===== src/rtl/demux_stream.sv =====
// demux_stream
//   Registered 1-to-CHANNELS stream demultiplexer with valid/ready on the
//   input and on every output channel. Each channel owns a one-entry holding
//   register, so a stalled consumer only back-pressures beats addressed to it.
//   Beats whose select is >= CHANNELS are dropped, flagged and counted.
//
// Ports
//   clk_i      clock, rising edge
//   rst_i      active-low asynchronous reset
//   value_i    input beat data
//   sel_i      destination channel for the beat on value_i
//   valid_i    input beat valid
//   ready_o    beat accepted this cycle (combinational from sel_i/ready_i)
//   data_o     channel k data at [k*WIDTH +: WIDTH]
//   valid_o    channel k holds a beat
//   ready_i    consumer k accepts a beat
//   err_o      one-cycle pulse after an out-of-range beat was dropped
//   err_cnt_o  saturating count of dropped beats
//
// Per-channel holding state (full_q[k]):
//   state | meaning
//   EMPTY | full_q[k] = 0, no beat held; slice k is 0 (IDLE_ZERO=1) or stale
//   FULL  | full_q[k] = 1, slice k holds a beat waiting for ready_i[k]
module demux_stream #(
  parameter int WIDTH     = 8,
  parameter int CHANNELS  = 8,
  parameter int SEL_W     = 4,
  parameter int IDLE_ZERO = 1
) (
  input  logic                      clk_i,
  input  logic                      rst_i,
  input  logic [WIDTH-1:0]          value_i,
  input  logic [SEL_W-1:0]          sel_i,
  input  logic                      valid_i,
  output logic                      ready_o,
  output logic [CHANNELS*WIDTH-1:0] data_o,
  output logic [CHANNELS-1:0]       valid_o,
  input  logic [CHANNELS-1:0]       ready_i,
  output logic                      err_o,
  output logic [7:0]                err_cnt_o
);

  // One extra bit so the compare also works when 2**SEL_W == CHANNELS.
  localparam logic [SEL_W:0] CH_CODE = (SEL_W+1)'(CHANNELS);

  logic [CHANNELS-1:0]       full_q, full_d;
  logic [CHANNELS*WIDTH-1:0] data_q, data_d;
  logic                      err_q, err_d;
  logic [7:0]                err_cnt_q, err_cnt_d;

  logic in_range;
  logic sel_full;
  logic sel_rdy;
  logic accept;

  assign in_range = ({1'b0, sel_i} < CH_CODE);

  // Look up the addressed channel by compare rather than by indexing with
  // sel_i, so out-of-range codes never index past the channel vectors.
  always_comb begin
    sel_full = 1'b0;
    sel_rdy  = 1'b0;
    for (int k = 0; k < CHANNELS; k++) begin
      if (sel_i == SEL_W'(k)) begin
        sel_full = full_q[k];
        sel_rdy  = ready_i[k];
      end
    end
  end

  // Out-of-range beats are always accepted (and dropped).
  assign ready_o = rst_i && (!in_range || !sel_full || sel_rdy);
  assign accept  = valid_i && ready_o;

  always_comb begin
    full_d    = full_q;
    data_d    = data_q;
    err_d     = accept && !in_range;
    err_cnt_d = err_cnt_q;
    for (int k = 0; k < CHANNELS; k++) begin
      if (accept && in_range && (sel_i == SEL_W'(k))) begin
        // A load wins over a simultaneous drain: the new beat replaces the
        // one leaving, so the channel stays full with no bubble.
        full_d[k]                  = 1'b1;
        data_d[k*WIDTH +: WIDTH]   = value_i;
      end else if (full_q[k] && ready_i[k]) begin
        full_d[k] = 1'b0;
        if (IDLE_ZERO != 0) begin
          data_d[k*WIDTH +: WIDTH] = '0;
        end
      end
    end
    if (err_d && (err_cnt_q != 8'hFF)) begin
      err_cnt_d = err_cnt_q + 8'd1;
    end
  end

  always_ff @(posedge clk_i or negedge rst_i) begin
    if (!rst_i) begin
      full_q    <= '0;
      data_q    <= '0;
      err_q     <= 1'b0;
      err_cnt_q <= '0;
    end else begin
      full_q    <= full_d;
      data_q    <= data_d;
      err_q     <= err_d;
      err_cnt_q <= err_cnt_d;
    end
  end

  assign data_o    = data_q;
  assign valid_o   = full_q;
  assign err_o     = err_q;
  assign err_cnt_o = err_cnt_q;

endmodule


===== config.mk =====
export PLATFORM = ihp-sg13g2
export DESIGN_NAME = demux_stream
export DESIGN_NICKNAME = d
export VERILOG_FILES = /design/src/rtl/demux_stream.sv
export SDC_FILE = /design/constraint.sdc
export NUM_CORES = 1
export LEC_CHECK = 0
export ABC_AREA = 0
export BUFFER_PORTS_ARGS = -buffer_cell sg13g2_buf_2
export CAP_MARGIN = 20
export CORE_ASPECT_RATIO = 0.75
export CORE_MARGIN = 20
export CORE_UTILIZATION = 45
export DETAILED_ROUTE_END_ITERATION = 8
export MAX_ROUTING_LAYER = Metal4
export PLACE_DENSITY_LB_ADDON = 0.15
export SYNTH_ARGS = -nofsm -noshare
export SYNTH_HDL_FRONTEND = slang
export SYNTH_SLANG_ARGS = --single-unit

===== constraint.sdc =====
create_clock -name clk_i -period 2.9 [get_ports clk_i]
set_input_delay 0.29 -clock clk_i [delete_from_list [all_inputs] [get_ports clk_i]]
set_output_delay 0.29 -clock clk_i [all_outputs]
set_load 0.02 [all_outputs]

==> impl_metrics.toml, run 1 <==
[cts]
ctsRootBufferMaster = "buf_8"
cts.htree.levels = 4
clk_path_buf_depth = 2
holdBufCountCts = 0
numCtsBuffers = 17
clock-sinks = 81
cts_tree = "built"
post_cts.repair.setup_buffers = 0
clk_latency_ns = 0.29
cts_resized = 0
path_clk_slew_ns = 0.03

[layout]
num_antenna_cells = 0
seqCellArea_um2 = 3970
finalNetCount = 487
nFillCells = 740
drive_above_1_share_pct = 25.8
syn_to_final_growth_pct = 25.7
multiInputGateArea_um2 = 2580

[critical_path]
worstSetupStartpoint = "sel_i[1]"
crit_path_top_delay_cell = "mux2_1"
criticalPathCategory = "input pin to output port"
arrival_ns = 1.35
reg2reg_slack_ns = 1.39
path_cells = "buf_2, buf_1, mux2_1, mux2_1, a221oi_1, a21oi_1, buf_2"
r2r-end = "data_o[22]$_DFFE_PN0P_"
crit_required_ns = 2.61
startpoint_type = "input pin"
ff2ff_path_depth = 6
r2r-start = "valid_o[3]$_DFFE_PN0P_"
cp_max_fo = 7
critPathMaxStageDelay_ns = 0.22
cp-end-kind = "output port"

[sta]
tightest_slew_ns = 0.349
final_hold_viol_count = 0
fmax_ghz = 0.610
fin_crit_sh_pct = 56.5
finClkSkew_ns = 0.00602
drv_slew = 0
fin_crit_ns = 1.64
finalSetupViolCount = 0
rsz0062_at_grt = "no"
maxSlewHeadroom_pct = 86.1
tns_ns = 0
drv_fanout = 1

[synthesis]
yosysTopAreaCell = "dfrbpq_1"
ys_seq_area_share_pct = 57.9
syn_area_um2 = 6850
netlist.area_leader.share_pct = 57.9
yosysWarningCount = 1
avgSynthCellArea_um2 = 20.9
syn_inst = 328
ys_types = 27
synth_seq_cells = 81
synth_area_leaders = "dfrbpq_1, mux2_1, and2_1"
syn_nets = 351
synth_common_cells = "dfrbpq_1, mux2_1, and2_1"
synth.most_common_cell = "dfrbpq_1"
yosys_most_used_dff = "dfrbpq_1"

[flow_run]
cap_violations = 0

[power_and_ir_drop]
powerDensity_nw_per_um2 = 420
leakagePower_nw = 435
finalPower_mw = 3.62
irDropWorstVdd_uv = 5270

[global_routing]
grt_overflow = 0
grt_pass1_vias = 3056
antenna_found_initial = 0
grt_start_max_net_pins = 17
track_usage_pct = 10.5
grt_pass1_wl_mm = 22.4

[place]
port-buffer-count = 104
hpwl_mm = 11.3
gp_congestion = 0.649

[detailed_routing]
vias_per_cell = 5.75
drc_errors = 0
antenna_left = 0
drt_iter0_drc = 126
wirelength_mm = 14.8
drt_pass1_iterations = 4
avgRoutedWirePerCell_um = 31.0
vias = 2744

[floorplan]
coreArea_um2 = 14500
ioPinCount = 105
dieArea_um2 = 26800
fp.dieW_um = 182
chipHeight_um = 147
nWellTaps = 0
num_rows = 27
start_util_pct = 47.3

[hold_path]
hold_end = "valid_o[7]$_DFFE_PN0P_"
holdPathStages = 2
holdCritStartpoint = "ready_i[7]"
min_path_type = "input pin to register"

[status]
outcome = "finished with violations"
violations = "fanout limit"
## cell type report
type	instances	share of cell area, %
clock buffers	17	8.70
clock inverters	15	0.948
inverters	21	1.35
multi-input cells	215	29.9
flip-flops and latches	81	46.1
repair buffers	128	13.0
## critical path: cells and delay by family
kind / cells / cell delay, ns
buf+inv: 3 / 0.36
mux: 2 / 0.34
compound gates: 2 / 0.35
## cell usage in the layout, fill, tap and decap left out, drive strengths merged, types with 3 or more instances in the layout
cell type and n:
nor2b 5, mux2 64, nand2 21, o21ai 24, xor2 4, nor3 8, inv 36, nor2 6
dfrbpq 81, and2 62, buf 145, nand2b 3, a21oi 5
## logic make-up after synthesis
| kind of cell | synth area share (%) |
|---|---|
| mux | 17.5 |
| xor+xnor | 1.27 |
| compound gates | 4.63 |
| simple gates | 14.2 |
| flops | 57.9 |
| buf+inv | 4.47 |
## power breakdown
group,switching [mW],total [mW],internal (mW)
Sequential,0.0813,1.87,1.79
Combinational,0.278,0.534,0.256
Clock,0.375,1.22,0.840
## worst max path at each step
| stage | end | cells after the start |
|---|---|---|
| 2_1_floorplan | data_o[0]$_DFFE_PN0P_ | 7 |
| 3_3_place_gp | data_o[17]$_DFFE_PN0P_ | 8 |
| 3_5_place_dp | data_o[17]$_DFFE_PN0P_ | 8 |
| 4_1_cts | ready_o | 7 |
| 5_1_grt | ready_o | 7 |
| 6_report | ready_o | 7 |
## stage by stage
stage	setup slack [ns]	util, %	hold slack (ns)	std cells	cell area [µm²]
after floorplan	1.57	-	0.323	328	6850
after global placement	1.10	53.7	0.272	445	7780
after detailed placement	1.06	53.7	0.282	445	7780
after CTS	1.25	59.4	0.135	477	8610
after global routing	1.20	59.4	0.135	477	8610
final	1.26	59.4	0.148	477	8610
## per-layer routing
metal | routed length (µm) | track usage [%] | up-vias
Metal3 | 7010 | 12.8 | 36
Metal5 | 0 | - | -
Metal1 | - | - | 1450
Metal4 | 259 | 0.0676 | 0
Metal2 | 7530 | 18.0 | 1258
## state kept, by name, summed over array words and instances, names as in the netlist
register and cells:
data_o 64, err_o 1, valid_o 8, err_cnt_o 8
Power figures use the tool's default switching activity.
==> inputs of run 2 (changes only) <==
ABC_AREA = 1   (was 0)
clock period = 1.38 ns   (was 2.9 ns; I/O delays follow)
==> run 2 against run 1 <==
- the flow still finishes with violations (fanout limit)
- first-iteration DRC count up 38%
- critical path depth increased by 2
- flip-flop and latch count stayed put
- synthesized cell count up 29%
- sequential share of layout area down 2.5 points
- largest cell class unchanged
- register-to-register slack got worse by 1.3 ns
- clock skew down 0.00054 ns
- wire length grew 17%
- via count increased by 28%
- synthesized area is 0.42% higher
- total power increased by 110%
- largest power group unchanged
- count of clock-buffer cells in the layout unchanged
==> impl_metrics.toml, run 2 <==
[power_and_ir_drop]
irDropWorstVdd_uv = 13600
clkPwrFrac_pct = 34.7
switching_share_pct = 21.0
leakagePower_nw = 401
switchingPower_mw = 1.56
p_int_mw = 5.87
powerDensity_nw_per_um2 = 816
pwr-share-seq_pct = 51.8
pwr-share-comb_pct = 13.5

[place]
port-buffer-count = 104
gp_congestion = 0.678
post-place-cells = 564
hpwl_mm = 12.7
place_ws_ns = -0.161

[detailed_routing]
drt_iter0_drc = 174
antenna_left = 0
metal2_length_mm = 8.69
wl_metal4_um = 282
drc_errors = 0
wirelength_mm = 17.3
drt_pass1_iterations = 4
vias_per_cell = 5.85
vias = 3507
wl_metal3_mm = 8.32
avgRoutedWirePerCell_um = 28.8

[floorplan]
num_rows = 27
start_util_pct = 47.3
chipHeight_um = 147
dieArea_um2 = 26900
coreArea_um2 = 14500
nWellTaps = 0
fp.dieW_um = 183
ioPinCount = 105

[layout]
layout_commonest_cell = "nand3_1"
final_util_pct = 62.6
final_cells = 600
num_antenna_cells = 0
finalNetCount = 610
nFillCells = 768
largest_reg_flops = 64
drive_above_1_share_pct = 28.2
syn_to_final_growth_pct = 32.3
layout_common_cells = "nand3_1, buf_2, nand2_1, dfrbpq_1, inv_1"

[hold_path]
holdPathStages = 2
holdCritStartpoint = "ready_i[0]"
hold_end = "valid_o[0]$_DFFE_PN0P_"
min_path_type = "input pin to register"

[cts]
cts.htree.levels = 4
clk_path_buf_depth = 2
post_cts.repair.setup_buffers = 0
clk_latency_ns = 0.29
path_clk_slew_ns = 0.03
numCtsBuffers = 17
clock-sinks = 81
cts_tree = "built"
ctsRootBufferMaster = "buf_8"

[synthesis]
synth_area_leaders = "dfrbpq_1, nand3_1, nand2_1"
syn_inst = 424
yosysTopAreaCell = "dfrbpq_1"
ys_types = 20
netlist.area_leader.share_pct = 57.7
synth_common_cells = "nand3_1, nand2_1, dfrbpq_1"
ys_seq_area_share_pct = 57.7
synth.most_common_cell = "nand3_1"
yosysWarningCount = 1
syn_nets = 447
synth_seq_cells = 81
avgSynthCellArea_um2 = 16.2
yosys_most_used_dff = "dfrbpq_1"
syn_area_um2 = 6880

[critical_path]
r2r-start = "valid_o[0]$_DFFE_PN0P_"
cp_max_fo = 6
ff2ff_path_depth = 12
arrival_ns = 1.17
criticalPathCategory = "input pin to output port"
startpoint_type = "input pin"
cp-end-kind = "output port"
r2r-end = "data_o[35]$_DFFE_PN0P_"
crit_required_ns = 1.24
reg2reg_slack_ns = 0.11

[sta]
whs_ns = 0.00921
fin_crit_sh_pct = 95.1
rsz0062_at_grt = "no"
maxSlewHeadroom_pct = 85.2
finClkSkew_ns = 0.00548
drv_slew = 0
fin_crit_ns = 1.31
drv_fanout = 1
tightest_slew_ns = 0.372
finalSetupViolCount = 0
final_hold_viol_count = 0
fmax_ghz = 0.762
setup_slack_ns = 0.0677

[global_routing]
antenna_found_initial = 0
grt_overflow = 0
grt_pass1_wl_mm = 26.0
grt_pass1_vias = 3672
track_usage_pct = 12.0
grt_start_max_net_pins = 17

[status]
violations = "fanout limit"
outcome = "finished with violations"

[flow_run]
cap_violations = 0
run 2: through the flow:
| stage | TNS (ns) | power, mW | area, µm² |
|---|---|---|---|
| 3_5_place_dp | -1.67 | 4.88 | 8190 |
| 4_1_cts | 0 | 7.46 | 9060 |
| 2_1_floorplan | 0 | 4.34 | 6880 |
| 3_3_place_gp | 0 | 4.85 | 8190 |
| 5_1_grt | 0 | 7.67 | 9110 |
| 6_report | 0 | 7.43 | 9110 |
run 2: logic make-up (layout without fill, tap and decap cells):
family	count (synthesis)	after routing	share of synthesized area, %
and+or+nand+nor	288	288	35.9
AOI/OAI and AO/OA	10	10	1.45
xor gates and xnor gates	6	6	1.27
DFF	81	81	57.7
buffers and inverters	39	215	3.74
run 2: critical path, stage by stage:
cell	delay, ns
dlygate4sd3_1	0.36
buf_2	0.09
nor2b_2	0.08
nor2_1	0.06
nand2_1	0.07
nor2_2	0.07
a21oi_2	0.09
buf_8	0.10
buf_2	0.10
run 2: how the worst max path moves through the flow:
| stage | startpoint | endpoint | slack, ns | depth (start not counted) |
|---|---|---|---|---|
| after global routing | ready_i[1] | ready_o | 0.01 | 9 |
| after detailed placement | sel_i[3] | data_o[35]$_DFFE_PN0P_ | -0.16 | 15 |
| after floorplan | err_cnt_o[0]$_DFFE_PN0P_ | err_cnt_o[0]$_DFFE_PN0P_ | 0.13 | 10 |
| final | ready_i[1] | ready_o | 0.07 | 9 |
| after global placement | sel_i[3] | err_cnt_o[4]$_DFFE_PN0P_ | 0.02 | 11 |
| after CTS | valid_o[4]$_DFFE_PN0P_ | data_o[35]$_DFFE_PN0P_ | 0.03 | 12 |
run 2: per-layer routing:
layer | up-vias | part of all wire, % | global-route usage (%)
Metal4 | 0 | 1.6 | 0
Metal1 | 1833 | - | -
Metal3 | 65 | 48 | 14.9
Metal2 | 1609 | 50 | 20.2
Metal5 | - | 0 | -
run 2: final cells by class:
type	instances	area, µm²	share of cell area, %
clock buffers	17	749	8.23
inverters	24	138	1.51
flip-flops and latches	81	3970	43.6
clock inverters	15	81.6	0.896
multi-input cells	304	2670	29.3
repair buffers	159	1500	16.5
run 2: power by group through the flow:
stage | clock network, mW | logic (mW) | registers (mW)
2_1_floorplan | 0 | 0.268 | 4.07
3_3_place_gp | 0 | 0.980 | 3.87
3_5_place_dp | 0 | 1.00 | 3.87
4_1_cts | 2.60 | 1.02 | 3.85
5_1_grt | 2.69 | 1.10 | 3.88
6_report | 2.58 | 1.01 | 3.85
run 2: what timing repair did:
action / CTS / global route
endpoints found under the hold margin: 2 / 2
hold buffers: 2 / 2
setup endpoints to repair: 0 / 15
resized for setup: 0 / 5
==> inputs of run 3 (changes only) <==
CTS_CLUSTER_DIAMETER = 60   (was not set)
PLACE_DENSITY = 0.76   (was not set)
PLACE_DENSITY_LB_ADDON = not set   (was 0.15)
==> run 3 against run 2 <==
- the run still ends with fanout limit unresolved
- flip-flop and latch count is the same
- cell area grew 1.3%
- clock skew grew 0.0011 ns
- total power is essentially flat
- clock power is essentially flat
- register-to-register slack lost 0.02 ns
- critical path depth grew 1
- global-route usage shrank 0.12 points
- non-clock buffer count grew 8
- critical path type unchanged
- critical endpoint unchanged
==> impl_metrics.toml, run 3 (synthesized netlist as in run 2, its figures left out) <==
[status]
outcome = "finished with violations"
violations = "fanout limit"

[cts]
ctsRootBufferMaster = "buf_8"
cts.htree.levels = 4
clk_path_buf_depth = 2
clock-sinks = 81
clk_latency_ns = 0.30
numCtsBuffers = 17
path_clk_slew_ns = 0.03
cts_tree = "built"

[place]
port-buffer-count = 104
hpwl_mm = 12.9
gp_congestion = 0.654

[floorplan]
start_util_pct = 47.3
chipHeight_um = 147
ioPinCount = 105
nWellTaps = 0
coreArea_um2 = 14500
num_rows = 27
dieArea_um2 = 26900
fp.dieW_um = 183

[power_and_ir_drop]
switching_share_pct = 21.0
clkPwrFrac_pct = 34.5
pwr-share-seq_pct = 51.8
switchingPower_mw = 1.56
pwr-share-comb_pct = 13.7
finalPower_mw = 7.44
leakagePower_nw = 404
p_int_mw = 5.88
irDropWorstVdd_uv = 16200
powerDensity_nw_per_um2 = 806

[layout]
finalNetCount = 618
layout_common_cells = "nand3_1, buf_2, nand2_1, dfrbpq_1, buf_1"
seqCellArea_um2 = 3970
syn_to_final_growth_pct = 34.1
num_antenna_cells = 0
multiInputGateArea_um2 = 2670
nFillCells = 730
layout_commonest_cell = "nand3_1"
largest_reg_flops = 64
drive_above_1_share_pct = 27.8

[sta]
fin_crit_ns = 1.33
finClkSkew_ns = 0.00662
drv_slew = 0
maxSlewHeadroom_pct = 90.8
finalSetupViolCount = 0
fmax_ghz = 0.751
fin_crit_sh_pct = 96.5
tightest_slew_ns = 0.231
drv_fanout = 1
whs_ns = 0.0184
final_hold_viol_count = 0

[global_routing]
grt_overflow = 0
grt_pass1_vias = 3710
track_usage_pct = 11.9
grt_pass1_wl_mm = 25.9
grt_start_max_net_pins = 17
antenna_found_initial = 0

[detailed_routing]
wirelength_mm = 17.3
drt_pass1_iterations = 4
drt_iter0_drc = 241
antenna_left = 0
vias = 3610
vias_per_cell = 5.94
avgRoutedWirePerCell_um = 28.5
drc_errors = 0

[critical_path]
r2r-start = "err_cnt_o[2]$_DFFE_PN0P_"
r2r-end = "err_cnt_o[3]$_DFFE_PN0P_"
arrival_ns = 1.19
reg2reg_slack_ns = 0.09
cp-end-kind = "output port"
criticalPathCategory = "input pin to output port"
ff2ff_path_depth = 10
crit_required_ns = 1.24
startpoint_type = "input pin"
cp_max_fo = 5

[flow_run]
cap_violations = 0

[hold_path]
holdCritStartpoint = "ready_i[7]"
hold_end = "valid_o[7]$_DFFE_PN0P_"
min_path_type = "input pin to register"
holdPathStages = 2
## run 3: what timing repair did
action	in CTS	in global routing
setup buffers	0	2
hold endpoints to repair	4	0
endpoints found under the setup margin	0	26
resized for setup	0	8
hold buffers	4	0
## run 3: final cells by class
cell class,instances,area share (%)
multi-input combinational,304,29.0
sequential,81,43.0
timing repair buffer,167,17.5
inverter,24,1.49
clock inverter,15,0.885
clock buffer,17,8.12
## run 3: stage by stage
stage	utilization [%]	TNS, ns	std cells	setup WS (ns)	instance area (µm²)
floorplan	-	0	424	0.129	6880
global placement	56.9	0	570	0.0220	8280
global route	63.4	-0.00126	608	-0.00126	9230
CTS	63.1	0	606	0.0205	9170
finish	63.4	0	608	0.0487	9230
detailed placement	56.9	-1.45	570	-0.0738	8280
## run 3: worst max path at each step
stage          cells after the start                startpoint                       end
2_1_floorplan                     10  err_cnt_o[0]$_DFFE_PN0P_  err_cnt_o[0]$_DFFE_PN0P_
3_3_place_gp                      12                  sel_i[1]  err_cnt_o[5]$_DFFE_PN0P_
3_5_place_dp                      13                  sel_i[3]     data_o[8]$_DFFE_PN0P_
4_1_cts                           11                ready_i[5]  err_cnt_o[3]$_DFFE_PN0P_
5_1_grt                           10                ready_i[3]                   ready_o
6_report                          10                ready_i[5]                   ready_o
## run 3: worst max-delay path, stage by stage
cell           delay [ns]
dlygate4sd3_1        0.36
buf_2                0.10
inv_1                0.05
nor3_2               0.04
nor2_1               0.08
nand2_1              0.07
nor2_2               0.07
a21oi_2              0.09
buf_8                0.10
buf_2                0.10
## run 3: power groups by stage
stage | Sequential (mW) | Combinational [mW] | Clock, mW
floorplan | 4.07 | 0.268 | 0
global placement | 3.87 | 0.978 | 0
detailed placement | 3.88 | 1.00 | 0
CTS | 3.85 | 1.02 | 2.59
global route | 3.88 | 1.10 | 2.68
finish | 3.85 | 1.02 | 2.57
## run 3: layer usage
layer   global-route usage [%]  vias to the layer above  wire length, µm  share of wire [%]
Metal5                       -                        -                0                  0
Metal4                  0.0675                        0              637                3.7
Metal3                    13.7                       98             7940                 46
Metal2                    21.4                     1667             8760                 51
Metal1                       -                     1845                -                  -
